This design was run with modified .lib files in place of the original ASAP7 PDK's. Gate delays, capacitances and power were changed (see the excerpt below), so these are not the results of the original ASAP7. The PDK's .lef, .gds and wire RC files are unchanged.

==> config.mk <==
export PLATFORM = asap7
export DESIGN_NAME = dfi2dp_pipe
export DESIGN_NICKNAME = d
export VERILOG_FILES = /design/src/rtl/dfi2dp_pipe.sv
export SDC_FILE = /design/constraint.sdc
export NUM_CORES = 2
export LEC_CHECK = 0
export BC_NLDM_LIB_FILES = /design/modified/asap7sc7p5t_AO_RVT_FF_nldm_211120.lib /design/modified/asap7sc7p5t_INVBUF_RVT_FF_nldm_220122.lib /design/modified/asap7sc7p5t_OA_RVT_FF_nldm_211120.lib /design/modified/asap7sc7p5t_SIMPLE_RVT_FF_nldm_211120.lib /design/modified/asap7sc7p5t_SEQ_RVT_FF_nldm_220123.lib
export BUFFER_PORTS_ARGS = -buffer_cell BUFx2_ASAP7_75t_R
export CAP_MARGIN = 20
export CELL_PAD_IN_SITES_DETAIL_PLACEMENT = 0
export CELL_PAD_IN_SITES_GLOBAL_PLACEMENT = 2
export CORE_MARGIN = 1
export CORE_UTILIZATION = 45
export CORNER = BC
export DETAILED_ROUTE_END_ITERATION = 7
export GPL_TIMING_DRIVEN = 0
export PLACE_DENSITY = 0.88
export RECOVER_POWER = 25
export SLEW_MARGIN = 15
export SYNTH_ARGS = -nofsm -noshare
export SYNTH_HDL_FRONTEND = slang
export SYNTH_SLANG_ARGS = --single-unit
==> constraint.sdc <==
# times in ps, capacitances in fF
create_clock -name i_clk -period 814 [get_ports i_clk]
set_input_delay 122.1 -clock i_clk [delete_from_list [all_inputs] [get_ports i_clk]]
set_output_delay 122.1 -clock i_clk [all_outputs]
set_load 3 [all_outputs]
==> src/rtl/dfi2dp_pipe.sv <==
// dfi2dp_pipe: registered DFI-to-PHY word/phase remapper with a write-data delay line,
// per-lane RX deskew FIFOs and an external pass-through mode.
module dfi2dp_pipe #(
    parameter int NUM_DQ    = 2,
    parameter int NUM_PH    = 8,
    parameter int DQ_WIDTH  = 8,
    parameter int CA_WIDTH  = 6,
    parameter int MAX_WRDLY = 7,
    parameter int RDF_DEPTH = 4
) (
    input  logic                                        i_clk,
    input  logic                                        i_rst_n,
    input  logic                                        i_txrx_mode,
    input  logic [$clog2(MAX_WRDLY+1)-1:0]              i_wrdly,
    input  logic [NUM_PH-1:0]                           i_dfi_cke,
    input  logic [NUM_PH-1:0]                           i_dfi_cs,
    input  logic [NUM_PH*CA_WIDTH-1:0]                  i_dfi_ca,
    input  logic [NUM_DQ*NUM_PH*DQ_WIDTH-1:0]           i_dfi_wrdata,
    input  logic [NUM_DQ*NUM_PH-1:0]                    i_dfi_wrdata_mask,
    output logic [NUM_DQ*NUM_PH*DQ_WIDTH-1:0]           o_dfi_rddata,
    output logic [NUM_DQ*NUM_PH-1:0]                    o_dfi_rddata_dbi,
    output logic [NUM_PH-1:0]                           o_dfi_rddata_valid,
    input  logic [NUM_DQ*NUM_PH-1:0]                    i_tx_dqs_sdr,
    input  logic [NUM_PH-1:0]                           i_tx_ck_sdr,
    input  logic [NUM_DQ*NUM_PH*(DQ_WIDTH+1)-1:0]       i_tx_sdr,
    output logic [NUM_DQ*NUM_PH*(DQ_WIDTH+1)-1:0]       o_rx_sdr,
    input  logic [NUM_DQ*NUM_PH-1:0]                    i_tx_ck_ext_sdr,
    output logic [NUM_DQ*NUM_PH-1:0]                    o_rx_sdr_vld,
    output logic [NUM_DQ*NUM_PH*(DQ_WIDTH+1)-1:0]       o_dq_sdr,
    input  logic [NUM_DQ*NUM_PH*(DQ_WIDTH+1)-1:0]       i_dq_sdr,
    input  logic [NUM_DQ*NUM_PH-1:0]                    i_dq_sdr_vld,
    output logic [NUM_DQ*NUM_PH-1:0]                    o_dqs_sdr,
    output logic [NUM_PH*(CA_WIDTH+2)-1:0]              o_ca_sdr,
    output logic [NUM_PH-1:0]                           o_ck_sdr,
    output logic                                        o_rdf_ovf,
    output logic                                        o_rdf_mis
);
    localparam int W  = DQ_WIDTH + 1;
    localparam int C  = CA_WIDTH + 2;
    localparam int DW = $clog2(MAX_WRDLY + 1);
    localparam int AW = $clog2(RDF_DEPTH);
    localparam int LW = NUM_PH * W;
    localparam int FW = NUM_PH + LW;

    logic                              r_mode;
    logic                              w_tog;
    logic [DW-1:0]                     w_dly;
    logic [NUM_DQ*LW-1:0]              w_wr_wop;
    logic [NUM_PH*C-1:0]               w_ca_wop;
    logic [NUM_DQ*LW-1:0]              r_dly [1:MAX_WRDLY];
    logic [NUM_DQ*LW-1:0]              w_line [0:MAX_WRDLY];
    logic [NUM_DQ-1:0]                 w_ne;
    logic [NUM_DQ-1:0]                 w_full;
    logic [NUM_DQ-1:0]                 w_push;
    logic [NUM_DQ*FW-1:0]              w_heads;
    logic                              w_pop;
    logic                              w_ovf;
    logic                              w_mis;
    logic [NUM_DQ*NUM_PH*DQ_WIDTH-1:0] w_rd_pow;
    logic [NUM_DQ*NUM_PH-1:0]          w_rd_dbi;

    // Any edge of the mode input, seen against last cycle's copy, flushes RX and the write line.
    assign w_tog = i_txrx_mode ^ r_mode;
    assign w_dly = (i_wrdly > DW'(MAX_WRDLY)) ? DW'(MAX_WRDLY) : i_wrdly;
    assign w_pop = (&w_ne) && !w_tog;
    assign w_ovf = (|(w_push & w_full)) && !w_pop && !w_tog;

    always_comb begin
        w_wr_wop = '0;
        w_ca_wop = '0;
        for (int l = 0; l < NUM_DQ; l++)
            for (int p = 0; p < NUM_PH; p++) begin
                for (int w = 0; w < DQ_WIDTH; w++)
                    w_wr_wop[l*LW + w*NUM_PH + p] = i_dfi_wrdata[(l*NUM_PH + p)*DQ_WIDTH + w];
                w_wr_wop[l*LW + DQ_WIDTH*NUM_PH + p] = i_dfi_wrdata_mask[l*NUM_PH + p];
            end
        for (int p = 0; p < NUM_PH; p++) begin
            for (int w = 0; w < CA_WIDTH; w++)
                w_ca_wop[w*NUM_PH + p] = i_dfi_ca[p*CA_WIDTH + w];
            w_ca_wop[CA_WIDTH*NUM_PH + p]     = i_dfi_cs[p];
            w_ca_wop[(CA_WIDTH+1)*NUM_PH + p] = i_dfi_cke[p];
        end
    end

    // Tap 0 is the undelayed word, so a zero delay still gives one cycle of latency.
    always_comb begin
        w_line[0] = w_wr_wop;
        for (int k = 1; k <= MAX_WRDLY; k++)
            w_line[k] = r_dly[k];
    end

    always_ff @(posedge i_clk or negedge i_rst_n) begin
        if (!i_rst_n) begin
            r_mode       <= 1'b0;
            o_dq_sdr     <= '0;
            o_dqs_sdr    <= '0;
            o_ca_sdr     <= '0;
            o_ck_sdr     <= '0;
            o_rx_sdr     <= '0;
            o_rx_sdr_vld <= '0;
            for (int k = 1; k <= MAX_WRDLY; k++)
                r_dly[k] <= '0;
        end else begin
            r_mode       <= i_txrx_mode;
            o_dq_sdr     <= i_txrx_mode ? i_tx_sdr : w_line[w_dly];
            o_dqs_sdr    <= i_txrx_mode ? i_tx_ck_ext_sdr : i_tx_dqs_sdr;
            o_ca_sdr     <= w_ca_wop;
            o_ck_sdr     <= i_tx_ck_sdr;
            o_rx_sdr     <= i_dq_sdr;
            o_rx_sdr_vld <= i_dq_sdr_vld;
            for (int k = 1; k <= MAX_WRDLY; k++)
                r_dly[k] <= w_tog ? '0 : w_line[k-1];
        end
    end

    for (genvar l = 0; l < NUM_DQ; l++) begin : g_rdf
        logic [AW:0]         r_wp;
        logic [AW:0]         r_rp;
        logic [FW-1:0]       r_mem [RDF_DEPTH];
        logic [NUM_PH-1:0]   w_vld;
        assign w_vld     = i_dq_sdr_vld[l*NUM_PH +: NUM_PH];
        assign w_push[l] = (|w_vld) && !i_txrx_mode;
        assign w_ne[l]   = r_wp != r_rp;
        assign w_full[l] = (r_wp[AW] != r_rp[AW]) && (r_wp[AW-1:0] == r_rp[AW-1:0]);
        assign w_heads[l*FW +: FW] = r_mem[r_rp[AW-1:0]];
        // Pop frees the head slot before the push lands, so a full FIFO can accept a write.
        always_ff @(posedge i_clk or negedge i_rst_n) begin
            if (!i_rst_n) begin
                r_wp <= '0;
                r_rp <= '0;
                for (int i = 0; i < RDF_DEPTH; i++)
                    r_mem[i] <= '0;
            end else if (w_tog) begin
                r_wp <= '0;
                r_rp <= '0;
            end else begin
                if (w_pop)
                    r_rp <= r_rp + 1'b1;
                if (w_push[l] && (!w_full[l] || w_pop)) begin
                    r_mem[r_wp[AW-1:0]] <= {w_vld, i_dq_sdr[l*LW +: LW]};
                    r_wp                <= r_wp + 1'b1;
                end
            end
        end
    end

    always_comb begin
        w_rd_pow = '0;
        w_rd_dbi = '0;
        w_mis    = 1'b0;
        for (int l = 0; l < NUM_DQ; l++) begin
            w_mis = w_mis | (w_heads[l*FW + LW +: NUM_PH] != w_heads[LW +: NUM_PH]);
            for (int p = 0; p < NUM_PH; p++) begin
                for (int w = 0; w < DQ_WIDTH; w++)
                    w_rd_pow[(l*NUM_PH + p)*DQ_WIDTH + w] = w_heads[l*FW + w*NUM_PH + p];
                w_rd_dbi[l*NUM_PH + p] = w_heads[l*FW + DQ_WIDTH*NUM_PH + p];
            end
        end
    end

    always_ff @(posedge i_clk or negedge i_rst_n) begin
        if (!i_rst_n) begin
            o_dfi_rddata       <= '0;
            o_dfi_rddata_dbi   <= '0;
            o_dfi_rddata_valid <= '0;
            o_rdf_ovf          <= 1'b0;
            o_rdf_mis          <= 1'b0;
        end else begin
            o_dfi_rddata_valid <= w_pop ? w_heads[LW +: NUM_PH] : '0;
            if (w_pop) begin
                o_dfi_rddata     <= w_rd_pow;
                o_dfi_rddata_dbi <= w_rd_dbi;
            end
            if (w_ovf)
                o_rdf_ovf <= 1'b1;
            if (w_pop && w_mis)
                o_rdf_mis <= 1'b1;
        end
    end
endmodule
==> asap7_excerpts/config.mk <==
# From asap7/config.mk (excerpt)
# A value set with ?= is a default, which the design's own settings replace.
export DONT_USE_CELLS          = *x1p*_ASAP7* *xp*_ASAP7*
export DONT_USE_CELLS          += SDF* ICG*
export MIN_ROUTING_LAYER       ?= M2
export MIN_CLK_ROUTING_LAYER   ?= M4
export MAX_ROUTING_LAYER       ?= M7
==> asap7_excerpts/tech.lef <==
# From asap7/lef/asap7_tech_1x_201209.lef (excerpt)
LAYER M2
  TYPE ROUTING ;
  DIRECTION HORIZONTAL ;
  WIDTH 0.018 ;
  PITCH 0.045 0.036 ;
END M2
LAYER M3
  TYPE ROUTING ;
  DIRECTION VERTICAL ;
  PITCH 0.036 ;
  WIDTH 0.018 ;
END M3
LAYER M4
  TYPE ROUTING ;
  DIRECTION HORIZONTAL ;
  PITCH 0.048 ;
  WIDTH 0.024 ;
END M4
LAYER M5
  TYPE ROUTING ;
  DIRECTION VERTICAL ;
  PITCH 0.048 ;
  WIDTH 0.024 ;
END M5
LAYER M6
  TYPE ROUTING ;
  DIRECTION HORIZONTAL ;
  PITCH 0.064 ;
  WIDTH 0.032 ;
END M6
LAYER M7
  TYPE ROUTING ;
  DIRECTION VERTICAL ;
  PITCH 0.064 ;
  WIDTH 0.032 ;
  TYPE ROUTING ;
  DIRECTION VERTICAL ;
END M7
# From asap7/lef/asap7sc7p5t_28_R_1x_220121a.lef (excerpt)
SITE asap7sc7p5t
  CLASS CORE ;
  SIZE 0.054 BY 0.270 ;
END asap7sc7p5t
==> asap7_excerpts/setRC.tcl <==
# From asap7/setRC.tcl (excerpt)
# Resistance in kohm and capacitance in fF, per um of wire. Final timing uses extracted values instead.
set_layer_rc -layer M2 -resistance 4.62311E-02 -capacitance 1.84542E-01
set_layer_rc -layer M3 -resistance 3.63251E-02 -capacitance 1.53955E-01
set_layer_rc -layer M4 -resistance 2.03083E-02 -capacitance 1.89434E-01
set_layer_rc -layer M5 -resistance 1.93005E-02 -capacitance 1.71593E-01
set_layer_rc -layer M6 -resistance 1.18619E-02 -capacitance 1.76146E-01
set_layer_rc -layer M7 -resistance 1.25311E-02 -capacitance 1.47030E-01
set_wire_rc -signal -resistance 3.23151E-02 -capacitance 1.73323E-01
set_wire_rc -clock -resistance 5.13971E-02 -capacitance 1.44549E-01
==> asap7_excerpts/modified/cells.lib <==
/* modified .lib: these are not the original PDK's values */
/* An excerpt, not the whole library; the values are the modified ones that the flow read. Cells:
   for some kinds of gate, the type with the most instances after synthesis. It also covers part of
   the worst setup path after synthesis. Some of that path's arcs have their delay table, with only
   the index points near the path's slews and loads. Of an arc's conditions, only those that set its
   delay on the path are kept. The other tables are samples, cut to their first index points. All
   files have the units and conditions of the first. Other cells, attributes and tables are omitted.
   */
/* /design/modified/asap7sc7p5t_AO_RVT_FF_nldm_211120.lib (modified) */
library (asap7sc7p5t_AO_RVT_FF_nldm_211120) {
  delay_model : table_lookup;
  capacitive_load_unit (1,ff);
  leakage_power_unit : "1pW";
  time_unit : "1ps";
  voltage_unit : "1V";
  nom_voltage : 0.77;
  lu_table_template (delay_template_7x7_x1) {
    variable_1 : input_net_transition;
    variable_2 : total_output_net_capacitance;
  }
  cell (AO21x1_ASAP7_75t_R) {
    area : 0.08748;
    leakage_power () {
      value : 47.5688;
    }
    pin (Y) {
      direction : output;
      function : "(A1 * A2) + (B)";
      timing () {
        related_pin : "A1";
        timing_sense : positive_unate;
        timing_type : combinational;
        cell_rise (delay_template_7x7_x1) {
          index_1 ("5, 10");
          index_2 ("0.72, 1.44");
          values ( \
            "12.9208, 15.3044", \
            "13.8408, 16.2283" \
          );
        }
      }
    }
    pin (A1) {
      direction : input;
      capacitance : 0.558007;
    }
    pin (A2) {
      direction : input;
      capacitance : 0.570756;
    }
    pin (B) {
      direction : input;
      capacitance : 0.571017;
    }
  }
}
/* /design/modified/asap7sc7p5t_INVBUF_RVT_FF_nldm_220122.lib (modified) */
library (asap7sc7p5t_INVBUF_RVT_FF_nldm_211120) {
  lu_table_template (delay_template_7x7_x1) {
    variable_1 : input_net_transition;
    variable_2 : total_output_net_capacitance;
  }
  cell (BUFx2_ASAP7_75t_R) {
    area : 0.0729;
    leakage_power () {
      value : 64.3642;
    }
    pin (Y) {
      direction : output;
      function : "A";
      timing () {
        related_pin : "A";
        timing_sense : positive_unate;
        timing_type : combinational;
        cell_fall (delay_template_7x7_x1) {
          index_1 ("5, 10, 20");
          index_2 ("1.44, 2.88, 5.76, 11.52");
          values ( \
            "15.0025, 17.4782, 21.7515, 29.5266", \
            "16.837, 19.3145, 23.5551, 31.3277", \
            "20.3376, 22.8249, 27.0685, 34.7939" \
          );
        }
      }
    }
    pin (A) {
      direction : input;
      capacitance : 0.490486;
    }
  }
  cell (BUFx4f_ASAP7_75t_R) {
    area : 0.11664;
    pin (Y) {
      direction : output;
      function : "A";
      timing () {
        related_pin : "A";
        timing_sense : positive_unate;
        timing_type : combinational;
        cell_rise (delay_template_7x7_x1) {
          index_1 ("5, 10");
          index_2 ("2.88, 5.76");
          values ( \
            "13.8236, 16.4363", \
            "15.5409, 18.1115" \
          );
        }
      }
    }
    pin (A) {
      direction : input;
      capacitance : 0.926457;
    }
  }
  cell (INVx1_ASAP7_75t_R) {
    area : 0.04374;
    leakage_power () {
      value : 21.2005;
    }
    pin (Y) {
      direction : output;
      function : "!A";
      timing () {
        related_pin : "A";
        timing_sense : negative_unate;
        timing_type : combinational;
        cell_rise (delay_template_7x7_x1) {
          index_1 ("5, 10, 20");
          index_2 ("0.72, 1.44");
          values ( \
            "8.85466, 12.2215", \
            "11.3745, 15.0885", \
            "14.9405, 19.8739" \
          );
        }
      }
    }
    pin (A) {
      direction : input;
      capacitance : 0.690553;
    }
  }
}
/* /design/modified/asap7sc7p5t_OA_RVT_FF_nldm_211120.lib (modified) */
library (asap7sc7p5t_OA_RVT_FF_nldm_211120) {
  lu_table_template (delay_template_7x7_x1) {
    variable_1 : input_net_transition;
    variable_2 : total_output_net_capacitance;
  }
  power_lut_template (power_template_7x7_x1) {
    variable_1 : input_transition_time;
    variable_2 : total_output_net_capacitance;
  }
  cell (OA211x2_ASAP7_75t_R) {
    area : 0.11664;
    leakage_power () {
      value : 37.3558;
    }
    pin (Y) {
      direction : output;
      function : "(A1 * B * C) + (A2 * B * C)";
      internal_power () {
        related_pin : "C";
        when : "(!A1 * A2 * B)";
        rise_power (power_template_7x7_x1) {
          index_1 ("5, 10, 20");
          index_2 ("1.44, 2.88, 5.76");
          values ( \
            "0.316851, 0.325134, 0.337883", \
            "0.313913, 0.321915, 0.334774", \
            "0.310266, 0.317027, 0.32097" \
          );
        }
      }
    }
    pin (A1) {
      direction : input;
      capacitance : 0.530343;
    }
    pin (A2) {
      direction : input;
      capacitance : 0.559011;
    }
    pin (B) {
      direction : input;
      capacitance : 0.428277;
    }
    pin (C) {
      direction : input;
      capacitance : 0.438316;
    }
  }
  cell (OA21x2_ASAP7_75t_R) {
    area : 0.10206;
    pin (Y) {
      direction : output;
      function : "(A1 * B) + (A2 * B)";
      timing () {
        related_pin : "B";
        timing_sense : positive_unate;
        timing_type : combinational;
        when : "(A1 * !A2)";
        cell_rise (delay_template_7x7_x1) {
          index_1 ("10, 20");
          index_2 ("1.44, 2.88");
          values ( \
            "23.9942, 27.5632", \
            "26.5042, 30.0682" \
          );
        }
      }
    }
    pin (A1) {
      direction : input;
      capacitance : 0.60599;
    }
    pin (A2) {
      direction : input;
      capacitance : 0.63552;
    }
    pin (B) {
      direction : input;
      capacitance : 0.623595;
    }
  }
  cell (OA31x2_ASAP7_75t_R) {
    area : 0.2187;
    pin (Y) {
      direction : output;
      function : "(A1 * B1) + (A2 * B1) + (A3 * B1)";
      timing () {
        related_pin : "B1";
        timing_sense : positive_unate;
        timing_type : combinational;
        when : "(A1 * A2 * !A3)";
        cell_fall (delay_template_7x7_x1) {
          index_1 ("10, 20, 40");
          index_2 ("1.44, 2.88");
          values ( \
            "28.9547, 32.7221", \
            "33.6326, 37.3765", \
            "42.4115, 46.263" \
          );
        }
      }
    }
    pin (A1) {
      direction : input;
      capacitance : 0.957322;
    }
    pin (A2) {
      direction : input;
      capacitance : 0.961543;
    }
    pin (A3) {
      direction : input;
      capacitance : 1.13552;
    }
    pin (B1) {
      direction : input;
      capacitance : 0.545041;
    }
  }
}
/* /design/modified/asap7sc7p5t_SIMPLE_RVT_FF_nldm_211120.lib (modified) */
library (asap7sc7p5t_SIMPLE_RVT_FF_nldm_250407) {
  lu_table_template (delay_template_7x7) {
    variable_1 : input_net_transition;
    variable_2 : total_output_net_capacitance;
  }
  power_lut_template (power_template_7x7) {
    variable_1 : input_transition_time;
    variable_2 : total_output_net_capacitance;
  }
  cell (AND2x2_ASAP7_75t_R) {
    area : 0.08748;
    cell_leakage_power : 31.0724;
    leakage_power () {
      value : 31.0724;
    }
    pin (Y) {
      direction : output;
      function : "(A * B)";
    }
    pin (A) {
      direction : input;
      capacitance : 0.407179;
    }
    pin (B) {
      direction : input;
      capacitance : 0.415448;
    }
  }
  cell (AND3x1_ASAP7_75t_R) {
    area : 0.08748;
    pin (Y) {
      direction : output;
      function : "(A * B * C)";
      timing () {
        related_pin : "B";
        timing_sense : positive_unate;
        timing_type : combinational;
        cell_fall (delay_template_7x7) {
          index_1 ("5, 10, 20, 40");
          index_2 ("0.72, 1.44");
          values ( \
            "12.906, 15.1948", \
            "14.8687, 17.1628", \
            "18.0453, 20.3965", \
            "22.4021, 24.8399" \
          );
        }
      }
    }
    pin (A) {
      direction : input;
      capacitance : 0.470392;
    }
    pin (B) {
      direction : input;
      capacitance : 0.440962;
    }
    pin (C) {
      direction : input;
      capacitance : 0.4647;
    }
  }
  cell (NAND2x1_ASAP7_75t_R) {
    area : 0.08748;
    cell_leakage_power : 33.5905;
    leakage_power () {
      value : 33.5905;
    }
    pin (Y) {
      direction : output;
      function : "(!A) + (!B)";
      timing () {
        related_pin : "B";
        timing_sense : negative_unate;
        timing_type : combinational;
        cell_rise (delay_template_7x7) {
          index_1 ("20, 40");
          index_2 ("0.72, 1.44");
          values ( \
            "14.6675, 18.7464", \
            "19.4614, 24.8054" \
          );
        }
      }
    }
    pin (A) {
      direction : input;
      capacitance : 0.809235;
    }
    pin (B) {
      direction : input;
      capacitance : 0.810412;
    }
  }
  cell (NOR2x1_ASAP7_75t_R) {
    area : 0.08748;
    cell_leakage_power : 21.5603;
    leakage_power () {
      value : 21.5603;
    }
    pin (Y) {
      direction : output;
      function : "(!A * !B)";
      timing () {
        related_pin : "A";
        timing_sense : negative_unate;
        timing_type : combinational;
        cell_rise (delay_template_7x7) {
          index_1 ("5, 10, 20");
          index_2 ("0.72, 1.44");
          values ( \
            "7.20765, 9.21438", \
            "8.5023, 10.5731", \
            "10.1702, 12.6392" \
          );
        }
      }
      internal_power () {
        related_pin : "B";
        rise_power (power_template_7x7) {
          index_1 ("5, 10");
          index_2 ("0.72, 1.44");
          values ( \
            "0.477877, 0.488921", \
            "0.465598, 0.474757" \
          );
        }
      }
    }
    pin (A) {
      direction : input;
      capacitance : 0.795291;
    }
    pin (B) {
      direction : input;
      capacitance : 0.806059;
    }
  }
  cell (OR3x1_ASAP7_75t_R) {
    area : 0.08748;
    cell_leakage_power : 42.2279;
    leakage_power () {
      value : 42.2279;
    }
    pin (Y) {
      direction : output;
      function : "(A) + (B) + (C)";
      timing () {
        related_pin : "A";
        timing_sense : positive_unate;
        timing_type : combinational;
        cell_rise (delay_template_7x7) {
          index_1 ("5, 10");
          index_2 ("0.72, 1.44");
          values ( \
            "10.4848, 12.6694", \
            "11.9618, 14.1492" \
          );
        }
      }
    }
    pin (A) {
      direction : input;
      capacitance : 0.568715;
    }
    pin (B) {
      direction : input;
      capacitance : 0.533473;
    }
    pin (C) {
      direction : input;
      capacitance : 0.562253;
    }
  }
  cell (TIEHIx1_ASAP7_75t_R) {
    area : 0.04374;
    cell_leakage_power : 0.363235;
    leakage_power () {
      value : 0.363235;
    }
    pin (H) {
      direction : output;
      function : "1";
    }
  }
  cell (XOR2x2_ASAP7_75t_R) {
    area : 0.16038;
    cell_leakage_power : 115.136;
    leakage_power () {
      value : 115.136;
    }
    pin (Y) {
      direction : output;
      function : "(A * !B) + (!A * B)";
      timing () {
        related_pin : "A";
        timing_sense : non_unate;
        timing_type : combinational;
        cell_fall (delay_template_7x7) {
          index_1 ("5, 10, 20");
          index_2 ("2.88, 5.76");
          values ( \
            "21.5399, 25.8192", \
            "23.0886, 27.3662", \
            "26.2928, 30.5674" \
          );
        }
      }
    }
    pin (A) {
      direction : input;
      capacitance : 0.796661;
    }
    pin (B) {
      direction : input;
      capacitance : 0.865392;
    }
  }
}
/* /design/modified/asap7sc7p5t_SEQ_RVT_FF_nldm_220123.lib (modified) */
library (asap7sc7p5t_SEQ_RVT_FF_nldm_220123) {
  lu_table_template (delay_template_7x7) {
    variable_1 : input_net_transition;
    variable_2 : total_output_net_capacitance;
  }
  power_lut_template (passive_power_template_7x1) {
    variable_1 : input_transition_time;
  }
  cell (DFFASRHQNx1_ASAP7_75t_R) {
    area : 0.37908;
    leakage_power () {
      value : 78.1751;
    }
    pin (QN) {
      direction : output;
      function : "IQN";
      timing () {
        related_pin : "CLK";
        timing_sense : non_unate;
        timing_type : rising_edge;
        cell_rise (delay_template_7x7) {
          index_1 ("5, 10, 20");
          index_2 ("0.72, 1.44, 2.88");
          values ( \
            "59.1102, 64.7613, 74.0886", \
            "61.5344, 67.2016, 76.5334", \
            "65.8669, 71.5347, 80.8658" \
          );
        }
      }
    }
    pin (CLK) {
      direction : input;
      capacitance : 0.39749;
      internal_power () {
        when : "(!D * !RESETN * !SETN * !QN)";
        rise_power (passive_power_template_7x1) {
          index_1 ("5, 10");
          values ( \
            "0.464955, 0.458227" \
          );
        }
      }
    }
    pin (D) {
      direction : input;
      capacitance : 0.492509;
    }
    pin (RESETN) {
      direction : input;
      capacitance : 0.634298;
    }
    pin (SETN) {
      direction : input;
      capacitance : 0.919923;
    }
    ff (IQN,IQNN) {
      clear : "!SETN";
      clocked_on : "CLK";
      next_state : "!D";
      preset : "!RESETN";
    }
  }
}
The following results are with the modified .lib, not the original.
Word level (Yosys, flattened, before mapping)
Index checks and enable logic that the tools add are counted.

word-level totals
  register bits after elaboration = 2207
  word-level logic and storage cells = 118
  bits in latches = 0
  bits of input ports = 558
  ROM bits = 0
  bits in writable memories = 0
  output and inout bits = 546
  memories = 0

operators by class
  shift-type cells = 0
  $add $sub $neg = 4
  order comparisons = 7
  reductions and logical operators = 28
  div/mod/pow operators = 0
  multiply operators = 0
  equality and inequality tests = 7
  muxes and demuxes = 33
  bitwise gates (word level) = 8

operators with widths
  cell                   count
  $mux W144              10
  $bwmux W320            2
  $mux W80               6
  $bmux W144 S3          1
  $bmux W80 S2           2
  $demux W80 S2          2
  $mux W3                8
  $mux W16               1
  $reduce_or A8 Y1       2
  $add A3 B1 Y3 const B  4
  $ge A3 B3 Y1 const B   4
  $logic_and A1 B1 Y1    12
  $not A2 Y3             4
  $mux W8                1
  $ne A8 B8 Y1           1
  $lt A3 B1 Y1 const B   2
  $ne A3 B3 Y1           2
  $reduce_and A2 Y1      3
  $reduce_bool A2 Y1     3
  $logic_not A1 Y1       5
  $eq A2 B2 Y1           2
  $ge A4 B4 Y1 const B   1
  $not A3 Y4             1
  $and A2 B2 Y2          1
  5 further kinds        7

Logic depth before layout (Yosys ltp)
  word-level depth = 7
  mapped depth = 11
  mapped depth without buffers = 6

Worst setup path after synthesis
No wires, ideal clock.

  path type = input port to flip-flop
  start = in i_txrx_mode
  end = reg g_rdf[1].r_mem[0] in the netlist's numbering
  slack = 442.4 ps
  path buffers = 4
  arrival = 347.9 ps
  cell stages on the path = 10
  required time = 790.2 ps
  setup time = 23.8 ps
  cells stage by stage = BUFx4f XOR2x2 OA31x2 OA211x2 BUFx3 AND3x1 BUFx2 BUFx2 NAND2x1 OA21x2

on the way
  longest elaborated chain between the ends = 6
  elaborated cells on any way between the ends = 9
  those cells by class = bitwise (2); reduce/logical (7)

ends and longest elaborated chain
  item                                  line  text
  start: declaration                    13    input logic i_txrx_mode,
  $xor A1 B1 Y1                         63    assign w_tog = i_txrx_mode ^ r_mode;
  $logic_not A1 Y1                      65    assign w_pop = (&w_ne) && !w_tog;
  $logic_and A1 B1 Y1                   65
  $logic_or A1 B1 Y1                    139   if (w_push[l] && (!w_full[l] || w_pop)) begin
  $logic_and A1 B1 Y1                   139
  $reduce_and A2 Y1 (no source line) *  n/a
  end signal: indexed assignment        140   r_mem[r_wp[AW-1:0]] <= {w_vld, i_dq_sdr[l*LW +: LW]};
  end: declaration                      119   logic [FW-1:0] r_mem [RDF_DEPTH];

Mark *: on every way between the ends. The rest lies on a longest branch, timed or not.
A chain may end at the register's enable or synchronous reset.

Use of the excerpt's cells after synthesis
cells by type
  cell              count  total area (µm²)
  DFFASRHQNx1       2207   836.630
  INVx1             1312   57.387
  NOR2x1            992    86.780
  NAND2x1           902    78.907
  OA211x2           899    104.859
  AO21x1            803    70.246
  BUFx2             611    44.542
  AND2x2            600    52.488
  OR3x1             437    38.229
  OA21x2            239    24.392
  AND3x1            154    13.472
  XOR2x2            9      1.443
  OA31x2            2      0.437
  BUFx4f            1      0.117
  TIEHIx1           1      0.044
  other types (14)  89     10.002
  total             9258   1419.975

Cell delays on the worst setup path before layout
No wires, ideal clock.

start of the path
  path type = input port to flip-flop
  arrival at the input port = 122.1 ps

arc by arc
  cell     arc    edge in and out  input slew (ps)  fanout  load capacitance (fF)  cell delay (ps)
  BUFx4f   A->Y   rise->rise       0.0              10      5.72                   14.7
  XOR2x2   A->Y   rise->fall       13.1             10      4.95                   27.1
  OA31x2   B1->Y  fall->fall       17.9             1       0.56                   30.4
  OA211x2  A2->Y  fall->fall       10.4             1       0.59                   30.9
  BUFx3    A->Y   fall->fall       12.7             8       4.95                   20.4
  AND3x1   B->Y   fall->fall       12.9             1       0.49                   15.1
  BUFx2    A->Y   fall->fall       7.3              7       4.07                   20.1
  BUFx2    A->Y   fall->fall       14.9             10      8.06                   28.4
  NAND2x1  B->Y   fall->rise       25.6             1       0.62                   15.4
  OA21x2   B->Y   rise->rise       16.9             1       0.49                   23.4

end of the path
  arrival = 347.9 ps
  required time = 790.2 ps
  slack = 442.4 ps

The following results are with the modified .lib, not the original.
==> impl_summary.txt <==
----------------------------------------------------
[Route]
  Vias ... 102000
  Iter 0 DRT Violations ... 3066
  Iteration count of the initial detailed-routing pass ... 4
  WL per Instance ... 2.85 um
  M4 WL ... 4.54 mm
  WL M3 ... 20.1 mm
  Post-route antenna net violation count ... 0
  M2 WL ... 13.8 mm
  Drt via density ... 7.29
  DRC viols ... 0
  WL final ... 39.8 mm

[Logic synthesis]
  Main combinational cell family by area after synthesis ... simple AND/OR/NAND/NOR gates
  Post-synthesis compound-gate area fraction ... 14.2%
  Primary FF master, synth ... DFFASRHQNx1_ASAP7_75t_R
  Most frequently used cell type in the post-synthesis netlist ... DFFASRHQNx1_ASAP7_75t_R
  Xor/xnor cell area share of the yosys netlist ... 0.158%
  Number of distinct library cells after synthesis ... 29
  Share of the yosys chip area belonging to registers ... 58.9%
  Dominant cell type by area after synthesis ... DFFASRHQNx1_ASAP7_75t_R
  Synth async-reset ratio ... 100%
  Yosys warning total ... 1
  Cells after Synth ... 9258
  Fraction of synthesized cell area taken by the top area cell type ... 58.9%
  Avg Synthesized Cell Area ... 0.153 sq um
  Most frequent cells after synthesis ... DFFASRHQNx1_ASAP7_75t_R (2207), INVx1_ASAP7_75t_R (1312), NOR2x1_ASAP7_75t_R (992)
  Post-synthesis adder-cell area fraction ... 0%
  #FFs+latches synth ... 2207
  Mapped Area ... 1420 sq um
  Area fraction in and, or, nand and nor cells after synthesis ... 19.1%
  Largest cells by area after synthesis ... DFFASRHQNx1_ASAP7_75t_R (59%), OA211x2_ASAP7_75t_R (7.4%), NOR2x1_ASAP7_75t_R (6.1%), NAND2x1_ASAP7_75t_R (5.6%), AO21x1_ASAP7_75t_R (4.9%)

[CTS]
  Clock slew seen by the registers of the worst setup and hold paths ... 20 ps
  Number of sinks handled by clock tree synthesis ... 2207
  Number of buffers added by the clock tree synthesis step ... 125
  Count of cells resized by post-cts repair ... 0
  CTS H-tree depth ... 3
  Post-CTS setup repair buffer count ... 0
  Root buffer cell ... BUFx16f_ASAP7_75t_R
  Max Root-Sink Buffers ... 4
  Clock latency on the worst-skew pair ... 115 ps
  Clock tree from TritonCTS ... built

[Placed design]
  Port-buffer cells ... 1100
  Total half-perimeter wirelength after legalization and detailed placement ... 29.0 mm
  Gpl congestion ... 0.604
  Placed Cells ... 13200

[Finish]
  Fraction of layout instances using a drive strength above 1 ... 32.3%
  Net total in the final layout ... 13800
  Final cell count without fillers ... 14000
  Antenna Diode Count ... 0
  Final core utilization ... 55.2%
  Signed area change from the synthesized netlist to the final layout ... 21.8%

[Power and ir drop]
  Cell area power density ... 8560 nW/um^2
  Register share of total power ... 43.4%
  Internal power ... 11.5 mW
  IR Drop Worst-Case VDD ... 3910 uV
  Total net switching power ... 3.30 mW
  Sw frac ... 22.3%
  Part of the total power dissipated in the clock network ... 31.5%
  Share of power burned in combinational logic ... 25.1%
  Leak pwr ... 402 nW
  Overall Power ... 14.8 mW

[Setup path]
  Crit Reg-Reg Endpoint ... g_rdf[0].r_mem[136]
  Worst path required time ... 956 ps
  Register-to-Register Setup Slack ... 378 ps
  Kind of capture point of the worst setup path ... async pin
  Critical Path AT ... 819 ps
  R2R Path Start ... r_mode
  CP startpoint kind ... primary input
  WS Path Type ... primary input to async pin
  Cell count of the worst reg-to-reg path ... 7
  Critical Path Fanout Max ... 123

[Outcome]
  Failing checks ... max-capacitance violations, max-slew violations
  Status ... finished with violations

[STA]
  Pin slew with the least headroom to its limit ... 444 ps
  Final number of hold-violating endpoints ... 0
  Final critical delay including setup and external delays ... 677 ps
  Count of pins over their slew limit ... 420
  Final number of setup-violating endpoints ... 0
  Fmax ... 1480 MHz
  Max-slew headroom ... -38.6%
  Worst clock skew ... 11.6 ps
  Unrepaired setup endpoints after global routing ... false
  Tcrit/Tclk final ... 83.2%

[Floorplan]
  Die footprint ... 3380 sq um
  Starting density of the core ... 45.3%
  Row count ... 207
  Area of the placeable core ... 3140 sq um
  Die W ... 58.2 um
  IO Count ... 1104
  Die extent in y ... 58.2 um

[GRT]
  Global-route total usage across every layer ... 13.7%
  Largest net degree at the start of global routing ... 124
  Number of global-route vias before repair ... 91500
  First-pass GRT wire length ... 57.1 mm
  Overall overflow remaining after global route ... 0

[Min path]
  Number of instances on the worst hold path ... 2
  Hold path start ... i_dfi_wrdata[91]
  Capture endpoint of the worst hold path ... r_dly[963]
  Worst min path class ... primary input to flip-flop

[Run]
  Count of maximum capacitance violations ... 1

----------------------------------------------------
==> per-layer routing <==
| layer | vias up | share of wire [%] | global-route usage (%) |
|---|---|---|---|
| M2 | 58100 | 35 | 31.6 |
| M6 | 4 | 0.020 | 0.0109 |
| M5 | 23 | 3.5 | 2.88 |
| M4 | 1048 | 11 | 3.68 |
| M1 | 35200 | - | - |
| M7 | - | 0.043 | 0.0194 |
| M3 | 7484 | 50 | 29.2 |
==> cells in the final DEF (no fill, tap or decap), types with 38 or more instances in the layout <==
| cell type | n |
|---|---|
| AND2x2_ASAP7_75t_R | 600 |
| AND3x1_ASAP7_75t_R | 154 |
| AO21x1_ASAP7_75t_R | 803 |
| BUFx2_ASAP7_75t_R | 2275 |
| BUFx24_ASAP7_75t_R | 125 |
| BUFx3_ASAP7_75t_R | 38 |
| DFFASRHQNx1_ASAP7_75t_R | 2207 |
| INVx1_ASAP7_75t_R | 1312 |
| NAND2x1_ASAP7_75t_R | 902 |
| NOR2x1_ASAP7_75t_R | 992 |
| OA211x2_ASAP7_75t_R | 899 |
| OA21x2_ASAP7_75t_R | 239 |
| OR3x1_ASAP7_75t_R | 437 |
| TIEHIx1_ASAP7_75t_R | 2207 |
==> critical path, stage by stage <==
cell and delay (ps):
BUFx2_ASAP7_75t_R 11, BUFx2_ASAP7_75t_R 13, BUFx2_ASAP7_75t_R 49, BUFx2_ASAP7_75t_R 109, BUFx16f_ASAP7_75t_R 50, BUFx16f_ASAP7_75t_R 50
BUFx16f_ASAP7_75t_R 37, BUFx16f_ASAP7_75t_R 45, BUFx16f_ASAP7_75t_R 34
==> layout make-up <==
cell class,count,area [sq um]
multi-input cells,5076,476
inverters,1312,57.4
fillers,16100,1410
repair buffers,1665,125
plain buffers,662,49.7
tie cells,2207,96.5
clock inverters,37,3.48
well taps,623,18.2
clock buffers,188,67.3
flip-flops and latches,2207,837
==> cell families (layout without fill, tap and decap cells) <==
family,Yosys count,after routing
flops,2207,2207
simple gates,3102,3102
other cells,1,2207
xor+xnor,14,14
buf+inv,1974,3864
compound gates,1960,1960
==> through the flow <==
stage	hold slack [ps]	setup WS (ps)	setup TNS (ps)	area, sq um
after CTS	0.0725	381	0	1730
final	13.6	137	0	1730
after floorplan	55.5	442	0	1520
after global routing	8.01	158	0	1730
after detailed placement	56.5	322	0	1620
after global placement	55.7	-2065	-3880520	1610
==> worst max-delay path by stage <==
| stage | cells past startpoint | start | endpoint |
|---|---|---|---|
| after floorplan | 10 | i_txrx_mode | g_rdf[1].r_mem[0] |
| after global placement | 1 | i_rst_n | g_rdf[0].r_mem[107] |
| after detailed placement | 7 | i_rst_n | g_rdf[0].r_mem[58] |
| after CTS | 7 | r_mode | g_rdf[0].r_mem[136] |
| after global routing | 8 | i_rst_n | g_rdf[0].r_mem[266] |
| final | 9 | i_rst_n | g_rdf[0].r_mem[290] |
==> power groups by stage <==
stage                     sequential, mW  combinational [mW]  clock (mW)
final                               6.43                3.73        4.66
after global routing                6.46                3.88        4.80
after CTS                           6.42                3.72        4.68
after detailed placement            6.53                3.63           0
after global placement              7.04                3.58           0
after floorplan                     6.47                2.81           0
==> registers in the layout, indices dropped and copies added (netlist names) <==
| register | cells |
|---|---|
| g_rdf.r_wp | 6 |
| o_dfi_rddata | 128 |
| r_mode | 1 |
| o_ck_sdr | 8 |
| o_dqs_sdr | 16 |
| g_rdf.r_mem | 640 |
| o_rdf_mis | 1 |
| o_rdf_ovf | 1 |
| o_dfi_rddata_dbi | 16 |
| r_dly | 1008 |
| o_dq_sdr | 144 |
| o_rx_sdr_vld | 16 |
| o_rx_sdr | 144 |
| o_dfi_rddata_valid | 8 |
| o_ca_sdr | 64 |
| g_rdf.r_rp | 6 |
==> repair_timing <==
item                       4_1_cts  5_1_grt
hold buffers                   543        0
hold endpoints to repair       536        0
setup endpoints to repair        0        0
Power figures use the tool's default switching activity.
